This design was run with modified .lib files in place of the original ASAP7 PDK's. Gate delays, capacitances and power were changed (see the excerpt below), so these are not the results of the original ASAP7. The PDK's .lef, .gds and wire RC files are unchanged.

<file path="config.mk">
export PLATFORM = asap7
export DESIGN_NAME = nn_frame_sequencer
export DESIGN_NICKNAME = d
export VERILOG_FILES = /design/src/rtl/nn_frame_sequencer.sv
export SDC_FILE = /design/constraint.sdc
export NUM_CORES = 1
export LEC_CHECK = 0
export BC_NLDM_LIB_FILES = /design/modified/asap7sc7p5t_AO_RVT_FF_nldm_211120.lib /design/modified/asap7sc7p5t_INVBUF_RVT_FF_nldm_220122.lib /design/modified/asap7sc7p5t_OA_RVT_FF_nldm_211120.lib /design/modified/asap7sc7p5t_SIMPLE_RVT_FF_nldm_211120.lib /design/modified/asap7sc7p5t_SEQ_RVT_FF_nldm_220123.lib
export BUFFER_PORTS_ARGS = -buffer_cell BUFx3_ASAP7_75t_R
export CAP_MARGIN = 20
export CELL_PAD_IN_SITES_DETAIL_PLACEMENT = 0
export CELL_PAD_IN_SITES_GLOBAL_PLACEMENT = 1
export CORE_ASPECT_RATIO = 0.7
export CORE_MARGIN = 1.2
export CORE_UTILIZATION = 30
export CORNER = BC
export DETAILED_ROUTE_END_ITERATION = 16
export GPL_TIMING_DRIVEN = 0
export PLACE_DENSITY = 0.59
export SLEW_MARGIN = 5
export SYNTH_ARGS = -nofsm -noshare
export SYNTH_HDL_FRONTEND = slang
export SYNTH_SLANG_ARGS = --single-unit
</file>
<file path="constraint.sdc">
# times in ps, capacitances in fF
create_clock -name clk -period 410 [get_ports clk]
set_input_delay 82 -clock clk [delete_from_list [all_inputs] [get_ports clk]]
set_output_delay 82 -clock clk [all_outputs]
set_load 1 [all_outputs]
</file>
<file path="src/rtl/nn_frame_sequencer.sv">
// nn_frame_sequencer: collects a sample frame for the network, waits for it to settle, then picks the winning class by signed argmax.
module nn_frame_sequencer #(
  parameter int N_IN   = 80,
  parameter int IN_W   = 6,
  parameter int N_OUT  = 10,
  parameter int OUT_W  = 8,
  parameter int SETTLE = 2
) (
  input  logic                   clk,
  input  logic                   rst_n,
  input  logic                   in_valid,
  output logic                   in_ready,
  input  logic [IN_W-1:0]        in_data,
  input  logic                   in_last,
  output logic [N_IN*IN_W-1:0]   nn_in,
  input  logic [N_OUT*OUT_W-1:0] nn_out,
  output logic                   out_valid,
  input  logic                   out_ready,
  output logic [3:0]             out_class,
  output logic [OUT_W-1:0]       out_score,
  output logic                   frame_err,
  output logic                   busy
);
  typedef enum logic [2:0] {S_LOAD, S_DRAIN, S_SETTLE, S_CAPTURE, S_ARGMAX, S_DONE} state_e;
  state_e                   state_q, state_d;
  logic [6:0]               cnt_q, cnt_d;
  logic [3:0]               settle_q, settle_d;
  logic [3:0]               idx_q, idx_d;
  logic [3:0]               best_idx_q, best_idx_d;
  logic signed [OUT_W-1:0]  best_q, best_d;
  logic                     out_valid_q, out_valid_d;
  logic [3:0]               out_class_q, out_class_d;
  logic [OUT_W-1:0]         out_score_q, out_score_d;
  logic                     frame_err_q, frame_err_d;
  logic [IN_W-1:0]          nn_q [N_IN];
  logic signed [OUT_W-1:0]  score_q [N_OUT];
  logic signed [OUT_W-1:0]  score_w [N_OUT];
  logic                     acc, upd;
  for (genvar i = 0; i < N_IN; i++) begin : g_in
    assign nn_in[i*IN_W +: IN_W] = nn_q[i];
  end
  for (genvar i = 0; i < N_OUT; i++) begin : g_out
    assign score_w[i] = nn_out[i*OUT_W +: OUT_W];
  end
  assign in_ready  = state_q == S_LOAD || state_q == S_DRAIN;
  assign busy      = !in_ready;
  assign acc       = in_valid && in_ready;
  assign upd       = score_q[idx_q] > best_q;
  assign out_valid = out_valid_q;
  assign out_class = out_class_q;
  assign out_score = out_score_q;
  assign frame_err = frame_err_q;
  always_comb begin
    state_d     = state_q;
    cnt_d       = cnt_q;
    settle_d    = settle_q;
    idx_d       = idx_q;
    best_d      = best_q;
    best_idx_d  = best_idx_q;
    out_valid_d = out_valid_q;
    out_class_d = out_class_q;
    out_score_d = out_score_q;
    frame_err_d = 1'b0;
    case (state_q)
      S_LOAD: if (acc) begin
        cnt_d = cnt_q + 7'd1;
        if (cnt_q == 7'(N_IN-1)) begin
          cnt_d       = '0;
          frame_err_d = !in_last;
          state_d     = in_last ? S_SETTLE : S_DRAIN;
          settle_d    = 4'(SETTLE-1);
        end else if (in_last) begin
          cnt_d       = '0;
          frame_err_d = 1'b1;
        end
      end
      S_DRAIN: state_d = (acc && in_last) ? S_LOAD : S_DRAIN;
      S_SETTLE: begin
        settle_d = settle_q - 4'd1;
        state_d  = settle_q == '0 ? S_CAPTURE : S_SETTLE;
      end
      S_CAPTURE: begin
        best_d     = score_w[0];
        best_idx_d = '0;
        idx_d      = 4'd1;
        state_d    = S_ARGMAX;
      end
      S_ARGMAX: begin
        best_d     = upd ? score_q[idx_q] : best_q;
        best_idx_d = upd ? idx_q : best_idx_q;
        idx_d      = idx_q + 4'd1;
        if (idx_q == 4'(N_OUT-1)) begin
          state_d     = S_DONE;
          out_valid_d = 1'b1;
          out_class_d = best_idx_d;
          out_score_d = best_d;
        end
      end
      S_DONE: if (out_ready) begin
        state_d     = S_LOAD;
        out_valid_d = 1'b0;
      end
      default: state_d = S_LOAD;
    endcase
  end
  always_ff @(posedge clk or negedge rst_n)
    if (!rst_n) begin
      state_q     <= S_LOAD;
      cnt_q       <= '0;
      settle_q    <= '0;
      idx_q       <= '0;
      best_idx_q  <= '0;
      best_q      <= '0;
      out_valid_q <= 1'b0;
      out_class_q <= '0;
      out_score_q <= '0;
      frame_err_q <= 1'b0;
    end else begin
      state_q     <= state_d;
      cnt_q       <= cnt_d;
      settle_q    <= settle_d;
      idx_q       <= idx_d;
      best_idx_q  <= best_idx_d;
      best_q      <= best_d;
      out_valid_q <= out_valid_d;
      out_class_q <= out_class_d;
      out_score_q <= out_score_d;
      frame_err_q <= frame_err_d;
    end
  always_ff @(posedge clk or negedge rst_n)
    if (!rst_n) nn_q <= '{default: '0};
    else if (acc && state_q == S_LOAD) nn_q[cnt_q] <= in_data;
  // nn_out is only trusted at the capture edge, after the settle window.
  always_ff @(posedge clk)
    if (state_q == S_CAPTURE) score_q <= score_w;
endmodule

</file>
<file path="asap7_excerpts/config.mk">
# Excerpt of asap7/config.mk
# The design's config.mk overrides what is set with ?=.
export DONT_USE_CELLS          = *x1p*_ASAP7* *xp*_ASAP7*
export DONT_USE_CELLS          += SDF* ICG*
export IO_PLACER_H             ?= M4
export IO_PLACER_V             ?= M5
export PLACE_DENSITY ?= 0.60
export MIN_ROUTING_LAYER       ?= M2
export MIN_CLK_ROUTING_LAYER   ?= M4
export MAX_ROUTING_LAYER       ?= M7
</file>
<file path="asap7_excerpts/tech.lef">
# Excerpt of asap7/lef/asap7_tech_1x_201209.lef
LAYER M1
  TYPE ROUTING ;
  DIRECTION VERTICAL ;
  PITCH 0.036 ;
  WIDTH 0.018 ;
END M1
LAYER M2
  TYPE ROUTING ;
  DIRECTION HORIZONTAL ;
  WIDTH 0.018 ;
  PITCH 0.045 0.036 ;
END M2
LAYER M3
  TYPE ROUTING ;
  DIRECTION VERTICAL ;
  PITCH 0.036 ;
  WIDTH 0.018 ;
END M3
LAYER M4
  TYPE ROUTING ;
  DIRECTION HORIZONTAL ;
  PITCH 0.048 ;
  WIDTH 0.024 ;
END M4
LAYER M5
  TYPE ROUTING ;
  DIRECTION VERTICAL ;
  PITCH 0.048 ;
  WIDTH 0.024 ;
END M5
LAYER M6
  TYPE ROUTING ;
  DIRECTION HORIZONTAL ;
  PITCH 0.064 ;
  WIDTH 0.032 ;
END M6
LAYER M7
  TYPE ROUTING ;
  DIRECTION VERTICAL ;
  PITCH 0.064 ;
  WIDTH 0.032 ;
  TYPE ROUTING ;
  DIRECTION VERTICAL ;
END M7
# Excerpt of asap7/lef/asap7sc7p5t_28_R_1x_220121a.lef
SITE asap7sc7p5t
  CLASS CORE ;
  SIZE 0.054 BY 0.270 ;
END asap7sc7p5t
</file>
<file path="asap7_excerpts/setRC.tcl">
# Excerpt of asap7/setRC.tcl
# kohm/um and fF/um, for estimates until the routed wires are extracted.
set_layer_rc -layer M2 -resistance 4.62311E-02 -capacitance 1.84542E-01
set_layer_rc -layer M3 -resistance 3.63251E-02 -capacitance 1.53955E-01
set_layer_rc -layer M4 -resistance 2.03083E-02 -capacitance 1.89434E-01
set_layer_rc -layer M5 -resistance 1.93005E-02 -capacitance 1.71593E-01
set_layer_rc -layer M6 -resistance 1.18619E-02 -capacitance 1.76146E-01
set_layer_rc -layer M7 -resistance 1.25311E-02 -capacitance 1.47030E-01
set_wire_rc -signal -resistance 3.23151E-02 -capacitance 1.73323E-01
set_wire_rc -clock -resistance 5.13971E-02 -capacitance 1.44549E-01
</file>
<file path="asap7_excerpts/modified/cells.lib">
/* Modified .lib (not the original ASAP7 values) */
/* Excerpt of the modified library that the flow read. Cells: for some kinds of gate, the type with
   the most instances after synthesis of the first run. It also covers part of the worst setup path
   after synthesis of the first run. Some of that path's arcs have their delay table, with only the
   index points near the path's slews and loads. Where several tables fit an arc's edges, the
   slowest sets its delay; tables that set no delay on this path are left out. The other tables are
   samples, cut to their first index points. Units and nominal conditions, the same in each file,
   are given once. Other cells, attributes and tables are omitted. */
/* /design/modified/asap7sc7p5t_AO_RVT_FF_nldm_211120.lib (modified) */
library (asap7sc7p5t_AO_RVT_FF_nldm_211120) {
  delay_model : table_lookup;
  capacitive_load_unit (1,ff);
  leakage_power_unit : "1pW";
  time_unit : "1ps";
  voltage_unit : "1V";
  nom_voltage : 0.77;
  lu_table_template (delay_template_7x7_x1) {
    variable_1 : input_net_transition;
    variable_2 : total_output_net_capacitance;
  }
  power_lut_template (power_template_7x7_x1) {
    variable_1 : input_transition_time;
    variable_2 : total_output_net_capacitance;
  }
  cell (AO21x1_ASAP7_75t_R) {
    area : 0.08748;
    leakage_power () {
      value : 103.339;
    }
    pin (Y) {
      direction : output;
      function : "(A1 * A2) + (B)";
      internal_power () {
        related_pin : "B";
        when : "(!A1 * !A2)";
        rise_power (power_template_7x7_x1) {
          index_1 ("5, 10");
          index_2 ("0.72, 1.44, 2.88");
          values ( \
            "0.138265, 0.14477, 0.150411", \
            "0.131626, 0.136978, 0.142817" \
          );
        }
      }
    }
    pin (A1) {
      direction : input;
      capacitance : 0.700609;
      rise_capacitance : 0.700609;
      fall_capacitance : 0.691105;
    }
    pin (A2) {
      direction : input;
      capacitance : 0.716615;
      rise_capacitance : 0.716615;
      fall_capacitance : 0.716421;
    }
    pin (B) {
      direction : input;
      capacitance : 0.716943;
      rise_capacitance : 0.708304;
      fall_capacitance : 0.716943;
    }
  }
  cell (AOI221x1_ASAP7_75t_R) {
    area : 0.20412;
    pin (Y) {
      direction : output;
      function : "(!A1 * !B1 * !C) + (!A1 * !B2 * !C) + (!A2 * !B1 * !C) + (!A2 * !B2 * !C)";
      timing () {
        related_pin : "B1";
        timing_sense : negative_unate;
        timing_type : combinational;
        when : "(A1 * !A2 * B2 * !C)";
        cell_fall (delay_template_7x7_x1) {
          index_1 ("20, 40");
          index_2 ("2.88, 5.76, 11.52");
          values ( \
            "22.6141, 33.6633, 55.7189", \
            "28.2277, 39.4826, 61.6229" \
          );
        }
      }
    }
    pin (A1) {
      direction : input;
      capacitance : 1.1025;
      rise_capacitance : 1.08322;
      fall_capacitance : 1.1025;
    }
    pin (A2) {
      direction : input;
      capacitance : 1.05057;
      rise_capacitance : 1.03929;
      fall_capacitance : 1.05057;
    }
    pin (B1) {
      direction : input;
      capacitance : 1.10521;
      rise_capacitance : 1.08759;
      fall_capacitance : 1.10521;
    }
    pin (B2) {
      direction : input;
      capacitance : 1.05903;
      rise_capacitance : 1.04858;
      fall_capacitance : 1.05903;
    }
    pin (C) {
      direction : input;
      capacitance : 1.07728;
      rise_capacitance : 1.07728;
      fall_capacitance : 1.07595;
    }
  }
}
/* /design/modified/asap7sc7p5t_INVBUF_RVT_FF_nldm_220122.lib (modified) */
library (asap7sc7p5t_INVBUF_RVT_FF_nldm_211120) {
  lu_table_template (delay_template_7x7_x1) {
    variable_1 : input_net_transition;
    variable_2 : total_output_net_capacitance;
  }
  cell (BUFx2_ASAP7_75t_R) {
    area : 0.0729;
    leakage_power () {
      value : 122.64;
    }
    pin (Y) {
      direction : output;
      function : "A";
    }
    pin (A) {
      direction : input;
      capacitance : 0.882874;
      rise_capacitance : 0.882874;
      fall_capacitance : 0.88236;
    }
  }
  cell (BUFx6f_ASAP7_75t_R) {
    area : 0.1458;
    pin (Y) {
      direction : output;
      function : "A";
      timing () {
        related_pin : "A";
        timing_sense : positive_unate;
        timing_type : combinational;
        cell_fall (delay_template_7x7_x1) {
          index_1 ("40, 80");
          index_2 ("5.76, 11.52");
          values ( \
            "21.6864, 24.409", \
            "27.776, 30.704" \
          );
        }
      }
    }
    pin (A) {
      direction : input;
      capacitance : 2.03973;
      rise_capacitance : 2.03973;
      fall_capacitance : 2.03432;
    }
  }
  cell (INVx1_ASAP7_75t_R) {
    area : 0.04374;
    leakage_power () {
      value : 29.0284;
    }
    pin (Y) {
      direction : output;
      function : "!A";
      timing () {
        related_pin : "A";
        timing_sense : negative_unate;
        timing_type : combinational;
        cell_rise (delay_template_7x7_x1) {
          index_1 ("5, 10, 20");
          index_2 ("0.72, 1.44");
          values ( \
            "5.25102, 7.24765", \
            "6.74533, 8.94786", \
            "8.86007, 11.7857" \
          );
        }
      }
    }
    pin (A) {
      direction : input;
      capacitance : 0.950365;
      rise_capacitance : 0.950312;
      fall_capacitance : 0.950365;
    }
  }
}
/* /design/modified/asap7sc7p5t_OA_RVT_FF_nldm_211120.lib (modified) */
library (asap7sc7p5t_OA_RVT_FF_nldm_211120) {
  lu_table_template (delay_template_7x7_x1) {
    variable_1 : input_net_transition;
    variable_2 : total_output_net_capacitance;
  }
  cell (OA211x2_ASAP7_75t_R) {
    area : 0.11664;
    pin (Y) {
      direction : output;
      function : "(A1 * B * C) + (A2 * B * C)";
      timing () {
        related_pin : "A2";
        timing_sense : positive_unate;
        timing_type : combinational;
        cell_fall (delay_template_7x7_x1) {
          index_1 ("10, 20");
          index_2 ("1.44, 2.88");
          values ( \
            "26.8555, 30.0317", \
            "30.343, 33.5195" \
          );
        }
      }
    }
    pin (A1) {
      direction : input;
      capacitance : 0.579048;
      rise_capacitance : 0.574204;
      fall_capacitance : 0.579048;
    }
    pin (A2) {
      direction : input;
      capacitance : 0.610348;
      rise_capacitance : 0.609972;
      fall_capacitance : 0.610348;
    }
    pin (B) {
      direction : input;
      capacitance : 0.467608;
      rise_capacitance : 0.467608;
      fall_capacitance : 0.460411;
    }
    pin (C) {
      direction : input;
      capacitance : 0.478569;
      rise_capacitance : 0.478569;
      fall_capacitance : 0.469882;
    }
  }
  cell (OA21x2_ASAP7_75t_R) {
    area : 0.10206;
    leakage_power () {
      value : 161.014;
    }
    pin (Y) {
      direction : output;
      function : "(A1 * B) + (A2 * B)";
    }
    pin (A1) {
      direction : input;
      capacitance : 0.661642;
      rise_capacitance : 0.652828;
      fall_capacitance : 0.661642;
    }
    pin (A2) {
      direction : input;
      capacitance : 0.693884;
      rise_capacitance : 0.693884;
      fall_capacitance : 0.69381;
    }
    pin (B) {
      direction : input;
      capacitance : 0.680863;
      rise_capacitance : 0.680863;
      fall_capacitance : 0.6733;
    }
  }
}
/* /design/modified/asap7sc7p5t_SIMPLE_RVT_FF_nldm_211120.lib (modified) */
library (asap7sc7p5t_SIMPLE_RVT_FF_nldm_250407) {
  lu_table_template (delay_template_7x7) {
    variable_1 : input_net_transition;
    variable_2 : total_output_net_capacitance;
  }
  power_lut_template (power_template_7x7) {
    variable_1 : input_transition_time;
    variable_2 : total_output_net_capacitance;
  }
  cell (AND3x1_ASAP7_75t_R) {
    area : 0.08748;
    cell_leakage_power : 103.817;
    leakage_power () {
      value : 103.817;
    }
    pin (Y) {
      direction : output;
      function : "(A * B * C)";
      timing () {
        related_pin : "A";
        timing_sense : positive_unate;
        timing_type : combinational;
        cell_rise (delay_template_7x7) {
          index_1 ("5, 10");
          index_2 ("0.72, 1.44, 2.88");
          values ( \
            "16.1947, 18.8268, 23.3212", \
            "17.4858, 20.1032, 24.5907" \
          );
        }
      }
    }
    pin (A) {
      direction : input;
      capacitance : 0.875451;
      rise_capacitance : 0.874245;
      fall_capacitance : 0.875451;
    }
    pin (B) {
      direction : input;
      capacitance : 0.820679;
      rise_capacitance : 0.820679;
      fall_capacitance : 0.80571;
    }
    pin (C) {
      direction : input;
      capacitance : 0.864859;
      rise_capacitance : 0.864859;
      fall_capacitance : 0.848861;
    }
  }
  cell (MAJx2_ASAP7_75t_R) {
    area : 0.13122;
    cell_leakage_power : 194.603;
    leakage_power () {
      value : 194.603;
    }
    pin (Y) {
      direction : output;
      function : "(A * B) + (A * C) + (B * C)";
      timing () {
        related_pin : "A";
        timing_sense : positive_unate;
        timing_type : combinational;
        cell_rise (delay_template_7x7) {
          index_1 ("5, 10, 20");
          index_2 ("1.44, 2.88, 5.76");
          values ( \
            "13.3966, 15.4693, 19.015", \
            "14.561, 16.6304, 20.1674", \
            "16.8642, 18.9274, 22.4562" \
          );
        }
      }
    }
    pin (A) {
      direction : input;
      capacitance : 0.706295;
      rise_capacitance : 0.706295;
      fall_capacitance : 0.705968;
    }
    pin (B) {
      direction : input;
      capacitance : 1.33825;
      rise_capacitance : 1.32643;
      fall_capacitance : 1.33825;
    }
    pin (C) {
      direction : input;
      capacitance : 1.15245;
      rise_capacitance : 1.14973;
      fall_capacitance : 1.15245;
    }
  }
  cell (NAND2x1_ASAP7_75t_R) {
    area : 0.08748;
    cell_leakage_power : 133.632;
    leakage_power () {
      value : 133.632;
    }
    pin (Y) {
      direction : output;
      function : "(!A) + (!B)";
      timing () {
        related_pin : "A";
        timing_sense : negative_unate;
        timing_type : combinational;
        cell_rise (delay_template_7x7) {
          index_1 ("5, 10");
          index_2 ("0.72, 1.44, 2.88");
          values ( \
            "8.45288, 10.6353, 14.8777", \
            "10.2394, 12.4349, 16.7062" \
          );
        }
      }
    }
    pin (A) {
      direction : input;
      capacitance : 1.17609;
      rise_capacitance : 1.17609;
      fall_capacitance : 1.13939;
    }
    pin (B) {
      direction : input;
      capacitance : 1.1778;
      rise_capacitance : 1.17604;
      fall_capacitance : 1.1778;
    }
  }
  cell (NOR2x1_ASAP7_75t_R) {
    area : 0.08748;
    cell_leakage_power : 61.011;
    leakage_power () {
      value : 61.011;
    }
    pin (Y) {
      direction : output;
      function : "(!A * !B)";
      internal_power () {
        related_pin : "B";
        rise_power (power_template_7x7) {
          index_1 ("5, 10");
          index_2 ("0.72, 1.44, 2.88");
          values ( \
            "0.658538, 0.673757, 0.685997", \
            "0.641617, 0.654238, 0.670871" \
          );
        }
      }
    }
    pin (A) {
      direction : input;
      capacitance : 1.24196;
      rise_capacitance : 1.20013;
      fall_capacitance : 1.24196;
    }
    pin (B) {
      direction : input;
      capacitance : 1.25878;
      rise_capacitance : 1.25878;
      fall_capacitance : 1.25654;
    }
  }
  cell (NOR3x1_ASAP7_75t_R) {
    area : 0.16038;
    pin (Y) {
      direction : output;
      function : "(!A * !B * !C)";
      timing () {
        related_pin : "A";
        timing_sense : negative_unate;
        timing_type : combinational;
        cell_rise (delay_template_7x7) {
          index_1 ("20, 40, 80");
          index_2 ("0.72, 1.44, 2.88, 5.76");
          values ( \
            "10.5156, 13.4725, 18.3726, 26.7555", \
            "12.9466, 16.7462, 22.9659, 33.1129", \
            "16.0005, 20.8792, 29.0355, 42.0531" \
          );
        }
      }
    }
    pin (A) {
      direction : input;
      capacitance : 1.63616;
      rise_capacitance : 1.63616;
      fall_capacitance : 1.63079;
    }
    pin (B) {
      direction : input;
      capacitance : 1.592;
      rise_capacitance : 1.53583;
      fall_capacitance : 1.592;
    }
    pin (C) {
      direction : input;
      capacitance : 1.54721;
      rise_capacitance : 1.48493;
      fall_capacitance : 1.54721;
    }
  }
  cell (OR3x1_ASAP7_75t_R) {
    area : 0.08748;
    cell_leakage_power : 91.7364;
    leakage_power () {
      value : 91.7364;
    }
    pin (Y) {
      direction : output;
      function : "(A) + (B) + (C)";
      timing () {
        related_pin : "C";
        timing_sense : positive_unate;
        timing_type : combinational;
        cell_fall (delay_template_7x7) {
          index_1 ("10, 20");
          index_2 ("1.44, 2.88");
          values ( \
            "29.2302, 34.5956", \
            "31.3608, 36.7286" \
          );
        }
      }
    }
    pin (A) {
      direction : input;
      capacitance : 0.810582;
      rise_capacitance : 0.810582;
      fall_capacitance : 0.809059;
    }
    pin (B) {
      direction : input;
      capacitance : 0.760352;
      rise_capacitance : 0.74581;
      fall_capacitance : 0.760352;
    }
    pin (C) {
      direction : input;
      capacitance : 0.801372;
      rise_capacitance : 0.785122;
      fall_capacitance : 0.801372;
    }
  }
  cell (TIEHIx1_ASAP7_75t_R) {
    area : 0.04374;
    cell_leakage_power : 1.22808;
    leakage_power () {
      value : 1.22808;
    }
    pin (H) {
      direction : output;
      function : "1";
    }
  }
  cell (XNOR2x2_ASAP7_75t_R) {
    area : 0.16038;
    cell_leakage_power : 165.171;
    leakage_power () {
      value : 165.171;
    }
    pin (Y) {
      direction : output;
      function : "(A * B) + (!A * !B)";
      timing () {
        related_pin : "A";
        timing_sense : non_unate;
        timing_type : combinational;
        cell_rise (delay_template_7x7) {
          index_1 ("5, 10");
          index_2 ("1.44, 2.88, 5.76");
          values ( \
            "13.8927, 15.4118, 18.1392", \
            "14.6668, 16.1895, 18.9142" \
          );
        }
      }
    }
    pin (A) {
      direction : input;
      capacitance : 1.08224;
      rise_capacitance : 1.07583;
      fall_capacitance : 1.08224;
    }
    pin (B) {
      direction : input;
      capacitance : 1.01434;
      rise_capacitance : 1.01434;
      fall_capacitance : 0.918217;
    }
  }
}
/* /design/modified/asap7sc7p5t_SEQ_RVT_FF_nldm_220123.lib (modified) */
library (asap7sc7p5t_SEQ_RVT_FF_nldm_220123) {
  lu_table_template (delay_template_7x7) {
    variable_1 : input_net_transition;
    variable_2 : total_output_net_capacitance;
  }
  power_lut_template (passive_power_template_7x1) {
    variable_1 : input_transition_time;
  }
  cell (DFFASRHQNx1_ASAP7_75t_R) {
    area : 0.37908;
    leakage_power () {
      value : 236.432;
    }
    pin (QN) {
      direction : output;
      function : "IQN";
      timing () {
        related_pin : "CLK";
        timing_sense : non_unate;
        timing_type : rising_edge;
        cell_fall (delay_template_7x7) {
          index_1 ("5, 10");
          index_2 ("5.76, 11.52");
          values ( \
            "47.9314, 61.1368", \
            "49.2362, 62.4411" \
          );
        }
      }
    }
    pin (CLK) {
      direction : input;
      capacitance : 0.588688;
      rise_capacitance : 0.588688;
      fall_capacitance : 0.588461;
      internal_power () {
        when : "(!D * !RESETN * !SETN * !QN)";
        rise_power (passive_power_template_7x1) {
          index_1 ("5, 10, 20");
          values ( \
            "0.38133, 0.375812, 0.370468" \
          );
        }
      }
    }
    pin (D) {
      direction : input;
      capacitance : 0.729412;
      rise_capacitance : 0.729412;
      fall_capacitance : 0.725998;
    }
    pin (RESETN) {
      direction : input;
      capacitance : 0.939404;
      rise_capacitance : 0.939404;
      fall_capacitance : 0.936355;
    }
    pin (SETN) {
      direction : input;
      capacitance : 1.36242;
      rise_capacitance : 1.35967;
      fall_capacitance : 1.36242;
    }
    ff (IQN,IQNN) {
      clear : "!SETN";
      clocked_on : "CLK";
      next_state : "!D";
      preset : "!RESETN";
    }
  }
}
</file>
The following results are with the modified .lib, not the original.
; The excerpt's cells in the synthesized netlist of the first run
[synth_cells_by_type]
columns = lib_cell, count, total_area_um2
row1 = INVx1, 554, 24.232
row2 = DFFASRHQNx1, 524, 198.638
row3 = AO21x1, 516, 45.140
row4 = NOR2x1, 352, 30.793
row5 = BUFx2, 182, 13.268
row6 = NAND2x1, 136, 11.897
row7 = AND3x1, 119, 10.410
row8 = OA21x2, 114, 11.635
row9 = OR3x1, 35, 3.062
row10 = OA211x2, 29, 3.383
row11 = AOI221x1, 12, 2.449
row12 = XNOR2x2, 3, 0.481
row13 = NOR3x1, 2, 0.321
row14 = BUFx6f, 2, 0.292
row15 = MAJx2, 1, 0.131
row16 = TIEHIx1, 1, 0.044
row17 = types not in the excerpt (20), 259, 42.369
row18 = total, 2841, 398.544

; Cell delays on the worst setup path before layout of the first run
; No wires, ideal clock.
[synth_launch]
path_type = register to register
launch_clock_arrival_ps = 0.0
[synth_arcs]
columns = lib_cell, arc, edge_in_out, input_slew_ps, fanout, output_load_fF, arc_delay_ps
row1 = DFFASRHQNx1, CLK->QN, rise->fall, 0.0, 7, 8.14, 52.1
row2 = BUFx6f, A->Y, fall->fall, 43.7, 10, 9.39, 24.0
row3 = OA211x2, A2->Y, fall->fall, 12.1, 1, 0.80, 26.2
row4 = OR3x1, C->Y, fall->fall, 11.1, 3, 2.30, 32.7
row5 = OA211x2, B->Y, fall->fall, 20.7, 2, 2.27, 36.7
row6 = OR4x1, C->Y, fall->fall, 15.3, 2, 2.76, 42.9
row7 = NOR3x1, A->Y, fall->rise, 25.4, 2, 1.73, 15.4
row8 = AOI221x1, B1->Y, rise->fall, 22.2, 4, 3.34, 25.0
row9 = BUFx3, A->Y, fall->fall, 40.2, 10, 6.90, 25.9
row10 = OR3x1, B->Y, fall->fall, 14.9, 1, 0.46, 25.8
row11 = OA211x2, B->Y, fall->fall, 9.4, 1, 0.73, 29.1
[synth_path_end]
arrival_ps = 335.7
required_ps = 404.6
slack_ps = 68.9

The following results are with the modified .lib, not the original.
==> results of run 1 <==
## logic make-up (layout without fill, tap and decap cells)
family / Yosys count / after routing / share of synthesized area [%]
AOI/OAI and AO/OA: 717 / 717 / 17.5
xor gates and xnor gates: 3 / 3 / 0.121
adders and majority gates: 1 / 1 / 0.0329
buffers and inverters: 740 / 1387 / 9.53
DFF: 604 / 604 / 55.7
other: 1 / 524 / 0.0110
and+or+nand+nor: 775 / 775 / 17.1
## metal layers
| metal | share of wire (%) | track usage [%] | up-vias |
|---|---|---|---|
| M1 | - | - | 10616 |
| M2 | 42 | 24.6 | 17246 |
| M3 | 46 | 19.2 | 1718 |
| M4 | 7.7 | 2.63 | 470 |
| M5 | 4.3 | 2.13 | 6 |
| M6 | 0.070 | 0.0770 | 0 |
| M7 | 0 | 0 | - |
## flip-flops by register name, summed over array words and instances, names as in the netlist
name,count
out_score,8
out_class,4
settle_q,4
state_q,3
frame_err,1
nn_in,480
score_q,80
idx_q,4
out_valid,1
cnt_q,7
best_q,8
best_idx_q,4
## through the flow
step	TNS, ps	total power (uW)	hold slack [ps]	instance area [um^2]	setup WS, ps
after floorplan	0	4720	39.9	421	68.9
after global placement	-105122	5760	42.1	480	-312
after detailed placement	0	5710	42.3	483	28.4
after CTS	0	7690	0.159	498	12.9
after global routing	0	7870	7.47	498	0.207
final	0	7650	12.9	498	12.0
## power by group through the flow
stage	Combinational, uW	Sequential [uW]	Clock [uW]
finish	2650	2990	2010
global route	2770	3010	2100
CTS	2660	2990	2040
detailed placement	2650	3060	0
global placement	2630	3130	0
floorplan	1700	3030	0
## layout by cell type (no fill, tap or decap), drive strengths merged, types with 12 or more instances in the layout
| master | count |
|---|---|
| AO32 | 12 |
| OR2 | 16 |
| AND2 | 99 |
| OA21 | 114 |
| AND3 | 119 |
| DFFASRHQN | 524 |
| TIEHI | 524 |
| AOI221 | 12 |
| OA211 | 29 |
| BUF | 818 |
| INV | 565 |
| OR3 | 35 |
| DFFHQN | 80 |
| NAND2 | 136 |
| AO21 | 516 |
| NOR2 | 352 |
## layout make-up
class | instances | area, um^2
Timing Repair Buffer | 602 | 55.0
Clock inverter | 15 | 2.13
Inverter | 554 | 24.2
Tie cell | 524 | 22.9
Sequential cell | 604 | 222
Buffer | 186 | 13.7
Tap cell | 281 | 8.19
Fill cell | 6766 | 816
Multi-Input combinational cell | 1496 | 139
Clock buffer | 30 | 11.6
## worst paths after layout
kind,end,depth (start not counted),start
setup / recovery,nn_in[122],6,rst_n
hold / removal,score_q[46],2,nn_out[38]
setup reg to reg,out_score[4],10,idx_q[1]
hold reg to reg,score_q[17],2,score_q[17]
max in group clk,out_score[4],10,idx_q[1]
min in group asynchronous,nn_in[32],2,rst_n
## worst register-to-register path, stage by stage, from the launching register on
cell	delay, ps
DFFASRHQNx1	59
INVx1	44
AND2x2	38
AOI221x1	25
OA211x2	38
OR4x1	46
NOR3x1	18
AOI221x1	30
BUFx3	30
OR3x1	29
OA211x2	30
## timing repair
item | 4_1_cts | 5_1_grt
hold endpoints to repair | 41 | 0
setup buffers | 0 | 0
hold buffers | 15 | 0
==> flow_summary_export.csv, run 1 <==
group,metric,value,unit
outcome,outcome,"finished with violations",
outcome,violations,"slew limit",
logic_synthesis,ys_seq_elements,604,
route,avgViaCountPerCell,7.00,
grt,track_usage,9.91,%
run,timing.max_cap.violations,0,
timing,finalHoldViolCount,0,
timing,relSlewSlack,-9.58,%
route,m4WireLength,1.00,mm
logic_synthesis,synth_sequential_area_ratio,55.7,%
timing,report.final.slew_viol_count,26,
timing,setup_viol,0,
logic_synthesis,synth_top_cell_by_area,"DFFASRHQNx1",
logic_synthesis,ys.warnings.count,1,
worst_setup_path,rrSetupSlack,14,ps
timing,period_share,97.1,%
layout,drive_above_1_share,27.6,%
logic_synthesis,synth.avg_cell_area,0.140,um^2
logic_synthesis,synthCells,2841,
worst_setup_path,critical_path_class,"input pin to async pin",
clock_network,clkLatencyLatePin,81,ps
worst_setup_path,required,499,ps
layout,syn_to_final_growth,25.1,%
clock_network,h-tree-depth,1,
clock_network,worst_setup_hold_path_clk_slew,23,ps
clock_network,cts_inserted_buffers,25,
grt,grt_max_degree,122,
power_and_ir_drop,seqPwrFrac,39.1,%
placement,gp_congestion,0.559,
power_and_ir_drop,p_int,5030,uW
grt,grt_pass1_vias,25580,
route,drt-pass1-iter-count,4,
floorplan,rows,112,
clock_network,cts_root_buf,"BUFx16f",
route,dr_wl_m3,5.92,mm
placement,dp.cells,4230,
worst_setup_path,critPathTopFamily,"buffers and inverters",
worst_setup_path,worstPathMaxFanout,105,
grt,grt_overflow,0,
timing,fin_skew,14.4,ps
timing,fin_crit,398,ps
route,drtAntennaViolNets,0,
logic_synthesis,synth.distinct_cells,36,
power_and_ir_drop,switchingPower,2620,uW
route,num_vias,30056,
floorplan,fp.dieH,32.9,um
logic_synthesis,synthesis.area,399,um^2
logic_synthesis,synth_common_cells,"INVx1, DFFASRHQNx1, AO21x1, NOR2x1, BUFx2",
power_and_ir_drop,cellPowerDensity,15300,mW/mm^2
route,wl_m2,5.46,mm
timing,worst_pin_slew,351,ps
worst_setup_path,path_buf_inv,6,
grt,grt_pass1_wl,18.0,mm
logic_synthesis,synth_top_area_share,49.8,%
layout,n_antenna_cell,0,
min_path,min_path_type,"input pin to flip-flop",
layout,fin_nets,4084,
clock_network,cts_max_path_buffers,3,
clock_network,cts.sinks,604,
route,drt_iter0_drc,569,
timing,timing.fmax,2510,MHz
floorplan,die_w,46.0,um
placement,dp_hpwl,9.72,mm
worst_setup_path,cp_slowest_cell,"BUFx24",
logic_synthesis,synth_flop_cell,"DFFASRHQNx1",
placement,io_buffer_count,580,
power_and_ir_drop,ir_drop,6.47,mV
route,route.detailed.drc,0,
route,finalWirelength,12.9,mm
logic_synthesis,yosysMostFrequentCell,"INVx1",
worst_setup_path,crit_top_cell,"BUFx24",
worst_setup_path,slowest_delay,49,ps
floorplan,coreArea,0.00131,mm^2
layout,fin_cells,4292,
worst_setup_path,end_kind,"async pin",
worst_setup_path,crit_chain,"BUFx2, BUFx12, BUFx24, BUFx24, BUFx24, BUFx24",
floorplan,io_pins,587,
power_and_ir_drop,pwr-share-comb,34.6,%
route,avgRoutedWirePerCell,3.01,um
timing,rsz0062_at_grt,"no",
layout,final_util,37.9,%
power_and_ir_drop,switching_share,34.2,%
logic_synthesis,synthTopCellsByArea,"DFFASRHQNx1, AO21x1, NOR2x1",
power_and_ir_drop,clockPowerShare,26.2,%
floorplan,initial_utilization,30.3,%
worst_setup_path,critPathLaunchType,"input pin",
power_and_ir_drop,power_leakage,0.412,uW
floorplan,die_area,0.00151,mm^2
logic_synthesis,async_reset_ff_share,86.8,%
clock_network,cts_resized,0,
clock_network,cts_tree,"done",
worst_setup_path,crit_arrival,487,ps
(Power assumes the default switching activity.)
==> run 2: changes to the inputs <==
--- a/config.mk
+++ b/config.mk
@@ -14,6 +14,7 @@
 export CORE_MARGIN = 1.2
 export CORE_UTILIZATION = 30
 export CORNER = BC
+export CTS_BUF_LIST = BUFx8_ASAP7_75t_R
 export DETAILED_ROUTE_END_ITERATION = 16
 export GPL_TIMING_DRIVEN = 0
 export PLACE_DENSITY = 0.59
The following results are with the modified .lib, not the original.
==> run 2 against run 1 <==
Effect of this change:
- the flow still finishes with violations (slew limit)
- first-iteration DRC count grew 4.0%
- total power decreased by 3.9%
- clock skew decreased by 7.7 ps
- register-to-register slack about the same
- utilization down 0.26 points
- clock power down 15%
- routed wire length is 1.1% higher
- worst setup slack improved by 3.1 ps
- global-route usage grew 0.16 points
- die area is the same
- flip-flop and latch count unchanged
- sequential power about the same
- largest cell class unchanged
==> flow_summary_export.csv, run 2 (synthesis gave the netlist of run 1 again) <==
group,metric,value,unit
route,wl_m2,5.47,mm
clock_network,cts_resized,0,
layout,fin_nets,4096,
worst_setup_path,critical_path_class,"flip-flop to flip-flop",
layout,drive_above_1_share,27.6,%
worst_setup_path,end_kind,"flip-flop",
layout,syn_to_final_growth,24.2,%
floorplan,die_w,46.0,um
timing,worst_pin_slew,333,ps
clock_network,worst_setup_hold_path_clk_slew,15,ps
timing,fin_skew,6.63,ps
route,avgViaCountPerCell,7.00,
timing,period_share,96.3,%
grt,grt_overflow,0,
route,m4WireLength,1.11,mm
min_path,min_path_type,"input pin to async pin",
layout,n_antenna_cell,0,
route,finalWirelength,13.1,mm
clock_network,cts_root_buf,"BUFx8",
floorplan,rows,112,
floorplan,die_area,0.00151,mm^2
grt,track_usage,10.1,%
placement,placed_cell_area,483,um^2
power_and_ir_drop,power_leakage,0.406,uW
layout,final_cell_mix,"BUFx3, INVx1, DFFASRHQNx1, TIEHIx1, AO21x1",
layout,regArea,222,um^2
timing,timing.fmax,2530,MHz
timing,report.final.slew_viol_count,34,
route,route.detailed.drc,0,
timing,fin_crit,395,ps
power_and_ir_drop,cellPowerDensity,14800,mW/mm^2
worst_setup_path,crit_arrival,465,ps
placement,gp_congestion,0.559,
clock_network,cts.sinks,604,
route,num_vias,30279,
worst_setup_path,worstPathMaxFanout,10,
layout,design_area,495,um^2
placement,io_buffer_count,580,
route,dr_wl_m3,5.92,mm
timing,relSlewSlack,-4.19,%
timing,setup_viol,0,
route,drt-pass1-iter-count,4,
route,drt_iter0_drc,592,
clock_network,clkLatencyLatePin,78,ps
grt,grt_max_degree,122,
grt,grt_pass1_wl,18.1,mm
floorplan,coreArea,0.00131,mm^2
clock_network,cts_inserted_buffers,53,
worst_setup_path,critPathLaunchType,"flip-flop",
clock_network,h-tree-depth,2,
floorplan,fp.dieH,32.9,um
worst_setup_path,required,480,ps
worst_setup_path,ff2ff_path_depth,10,
worst_setup_path,reg2reg_to,"out_score[4]",
floorplan,io_pins,587,
timing,fin_ws,15.1,ps
layout,multiInputGateArea,139,um^2
layout,nFillCells,6845,
outcome,outcome,"finished with violations",
power_and_ir_drop,ir_drop,7.19,mV
layout,final_common_cell,"BUFx3",
layout,largest_reg_flops,480,
worst_setup_path,rrSetupSlack,15,ps
placement,dp_hpwl,9.72,mm
route,avgRoutedWirePerCell,3.02,um
timing,rsz0062_at_grt,"no",
timing,finalHoldViolCount,0,
clock_network,cts_setup_buffers,0,
worst_setup_path,timing.rr.start,"idx_q[1]",
clock_network,cts_max_path_buffers,3,
placement,preCtsSetupSlack,28.4,ps
run,timing.max_cap.violations,0,
outcome,violations,"slew limit",
floorplan,initial_utilization,30.3,%
clock_network,holdBufCountCts,0,
grt,grt_pass1_vias,25820,
clock_network,cts_tree,"done",
route,drtAntennaViolNets,0,
## run 2: cell count changes in the layout (fill, tap and decap cells not counted), sizes merged
| cell | delta |
|---|---|
| BUF | +9 |
| CKINVDC | -3 |
| INV | +27 |
## run 2: layer usage
layer	global-route usage [%]	vias up	share of wire [%]
M4	3.13	516	8.5
M1	-	10661	-
M3	19.2	1782	45
M2	24.6	17314	42
M6	0.0770	0	0.069
M7	0	-	0
M5	2.49	6	4.4
## run 2: worst max-delay path by stage
stage               cells after the start  slack [ps]      from           end
floorplan                              10          69  idx_q[1]  out_score[4]
global placement                        1        -312     rst_n    nn_in[106]
detailed placement                     10          28  idx_q[1]  out_score[4]
CTS                                    10          24  idx_q[1]  out_score[4]
global route                           10           6  idx_q[1]  out_score[4]
finish                                 10          15  idx_q[1]  out_score[4]
## run 2: critical path, cell delays in order (launching register included)
cell         delay (ps)
DFFASRHQNx1          58
INVx1                43
AND2x2               36
AOI221x1             23
OA211x2              37
OR4x1                46
NOR3x1               17
AOI221x1             31
BUFx3                30
OR3x1                28
OA211x2              30
## run 2: cell type report
class | instances | area share, %
Clock buffer | 55 | 1.94
Clock inverter | 39 | 0.471
Timing Repair Buffer | 586 | 10.8
Multi-Input combinational cell | 1496 | 28.0
Tie cell | 524 | 4.63
Tap cell | 281 | 1.66
Sequential cell | 604 | 44.8
Buffer | 186 | 2.77
Inverter | 554 | 4.89
## run 2: power breakdown
| group | total (uW) | internal [uW] | switching, uW |
|---|---|---|---|
| Sequential | 3010 | 2750 | 260 |
| Combinational | 2650 | 1230 | 1420 |
| Clock | 1700 | 760 | 938 |
| Total | 7350 | 4740 | 2610 |
## run 2: through the flow
stage,util [%],total power (uW),hold slack (ps),TNS [ps],std cells
floorplan,-,4720,39.9,0,3364
global placement,36.5,5760,42.1,-105122,4225
detailed placement,36.7,5710,42.3,0,4230
CTS,37.6,7380,2.38,0,4324
global route,37.7,7580,4.65,0,4325
finish,37.7,7350,11.2,0,4325
==> run 3: changes to the inputs <==
--- a/config.mk
+++ b/config.mk
@@ -18,6 +18,7 @@
 export DETAILED_ROUTE_END_ITERATION = 16
 export GPL_TIMING_DRIVEN = 0
 export PLACE_DENSITY = 0.59
+export RECOVER_POWER = 25
 export SLEW_MARGIN = 5
 export SYNTH_ARGS = -nofsm -noshare
 export SYNTH_HDL_FRONTEND = slang
The following results are with the modified .lib, not the original.
==> run 3 against run 2 <==
Effect of this change:
- the flow finishes with violations (capacitance limit, slew limit)
- critical path type unchanged
- critical path depth did not move
- clock skew barely moved
- via count rose by 0.11%
- largest cell class unchanged
- combinational power barely moved
- largest power group unchanged
- clock power barely moved
- sequential power barely moved
==> flow_summary_export.csv, run 3 (synthesis gave the netlist of run 1 again) <==
group,metric,value,unit
timing,relSlewSlack,-47.8,%
layout,n_antenna_cell,0,
power_and_ir_drop,cellPowerDensity,14800,mW/mm^2
clock_network,cts_max_path_buffers,3,
floorplan,coreArea,0.00131,mm^2
route,avgRoutedWirePerCell,3.02,um
floorplan,initial_utilization,30.3,%
route,drt_iter0_drc,565,
grt,grt_overflow,0,
floorplan,rows,112,
floorplan,die_area,0.00151,mm^2
placement,gp_congestion,0.559,
clock_network,cts_resized,0,
worst_setup_path,critical_path_class,"flip-flop to flip-flop",
timing,tns,0,ps
power_and_ir_drop,seqPwrFrac,41.0,%
power_and_ir_drop,pwr-share-comb,35.9,%
floorplan,io_pins,587,
grt,grt_pass1_vias,25820,
clock_network,cts_tree,"done",
power_and_ir_drop,ir_drop,7.19,mV
route,drtAntennaViolNets,0,
timing,rsz0062_at_grt,"no",
timing,finalHoldViolCount,0,
outcome,outcome,"finished with violations",
power_and_ir_drop,switchingPower,2610,uW
worst_setup_path,path_buf_inv,2,
layout,final_common_cell,"INVx1",
worst_setup_path,ff2ff_path_depth,10,
power_and_ir_drop,p_int,4730,uW
floorplan,die_w,46.0,um
clock_network,clkLatencyLatePin,78,ps
timing,timing.fmax,2530,MHz
power_and_ir_drop,switching_share,35.6,%
outcome,violations,"capacitance limit, slew limit",
grt,track_usage,10.1,%
worst_setup_path,critPathTopFamily,"simple AND/OR/NAND/NOR gates",
grt,grt_max_degree,122,
worst_setup_path,slowest_delay,58,ps
layout,fin_nets,4096,
power_and_ir_drop,power_leakage,0.404,uW
grt,grt_pass1_wl,18.1,mm
clock_network,cts_setup_buffers,0,
run,timing.max_cap.violations,1,
placement,dp_hpwl,9.72,mm
route,num_vias,30312,
worst_setup_path,critPathLaunchType,"flip-flop",
worst_setup_path,cp_slowest_cell,"DFFASRHQNx1",
timing,report.final.slew_viol_count,115,
clock_network,cts.sinks,604,
clock_network,cts_root_buf,"BUFx8",
route,dr_wl_m3,5.92,mm
placement,preCtsSetupSlack,28.4,ps
layout,largest_reg_flops,480,
clock_network,h-tree-depth,2,
clock_network,holdBufCountCts,0,
route,finalWirelength,13.1,mm
route,drt-pass1-iter-count,4,
route,wl_m2,5.48,mm
power_and_ir_drop,clockPowerShare,23.1,%
layout,syn_to_final_growth,24.1,%
worst_setup_path,crit_arrival,465,ps
clock_network,cts_inserted_buffers,53,
layout,drive_above_1_share,27.6,%
min_path,min_path_type,"input pin to async pin",
worst_setup_path,worstPathMaxFanout,10,
worst_setup_path,cp.depth,10,
route,route.detailed.drc,0,
timing,setup_viol,0,
worst_setup_path,crit_chain,"INVx1, AND2x2, AOI221x1, OA211x2, OR4x1, NOR3x1, AOI221x1, BUFx3, OR3x1, OA211x2",
route,avgViaCountPerCell,7.01,
worst_setup_path,required,480,ps
route,m4WireLength,1.10,mm
timing,period_share,96.3,%
layout,final_cell_mix,"INVx1, BUFx3, DFFASRHQNx1, TIEHIx1, AO21x1",
timing,worst_pin_slew,473,ps
timing,fin_crit,395,ps
placement,io_buffer_count,580,
timing,fin_skew,6.65,ps
worst_setup_path,end_kind,"flip-flop",
clock_network,worst_setup_hold_path_clk_slew,15,ps
floorplan,fp.dieH,32.9,um
timing,fin_ws,15.1,ps
-- run 3: cell count changes in the layout (fill, tap and decap cells not counted) --
cell | before | now
BUFx2 | 182 | 201
BUFx24 | 6 | 5
BUFx3 | 581 | 563
-- run 3: path summary, 6_finish.rpt --
kind,start,slack (ps),to
worst max-delay path,idx_q[1],15,out_score[4]
worst min-delay path,rst_n,12,nn_in[32]
worst max register to register,idx_q[1],15,out_score[4]
worst min register to register,score_q[17],43,score_q[17]
max in group asynchronous,rst_n,24,nn_in[112]
min in group clk,nn_out[40],17,score_q[32]
-- run 3: stage by stage --
stage,cell area [um^2],utilization (%),power [uW],instances,hold WS (ps)
after floorplan,421,-,4720,3364,39.9
after global placement,480,36.5,5760,4225,42.1
after detailed placement,483,36.7,5710,4230,42.3
after CTS,495,37.6,7380,4324,2.38
after global routing,494,37.6,7570,4325,4.52
final,494,37.6,7340,4325,11.6
-- run 3: worst reg2reg max path, stage delays in order, from the launching register on --
cell	delay (ps)
DFFASRHQNx1	58
INVx1	44
AND2x2	38
AOI221x1	26
OA211x2	38
OR4x1	46
NOR3x1	18
AOI221x1	31
BUFx3	31
OR3x1	28
OA211x2	30
-- run 3: per-layer routing --
metal | global-route usage (%) | part of all wire [%]
M2 | 24.6 | 42
M3 | 19.2 | 45
M4 | 3.13 | 8.4
M5 | 2.49 | 4.4
M6 | 0.0770 | 0.069
M7 | 0 | 0
-- run 3: area by class of cell --
class	instances	area, um^2
multi-input cells	1496	139
inverters	554	24.2
clock buffers	55	9.62
clock inverters	39	2.33
repair buffers	586	52.9
tie cells	524	22.9
flip-flops and latches	604	222
plain buffers	186	13.7
fillers	6855	820
well taps	281	8.19
-- run 3: power groups by stage --
stage               Sequential [uW]  Clock [uW]  Combinational, uW
CTS                            3000        1730               2660
detailed placement             3060           0               2650
global placement               3130           0               2630
finish                         3010        1700               2640
global route                   3020        1800               2750
floorplan                      3030           0               1700
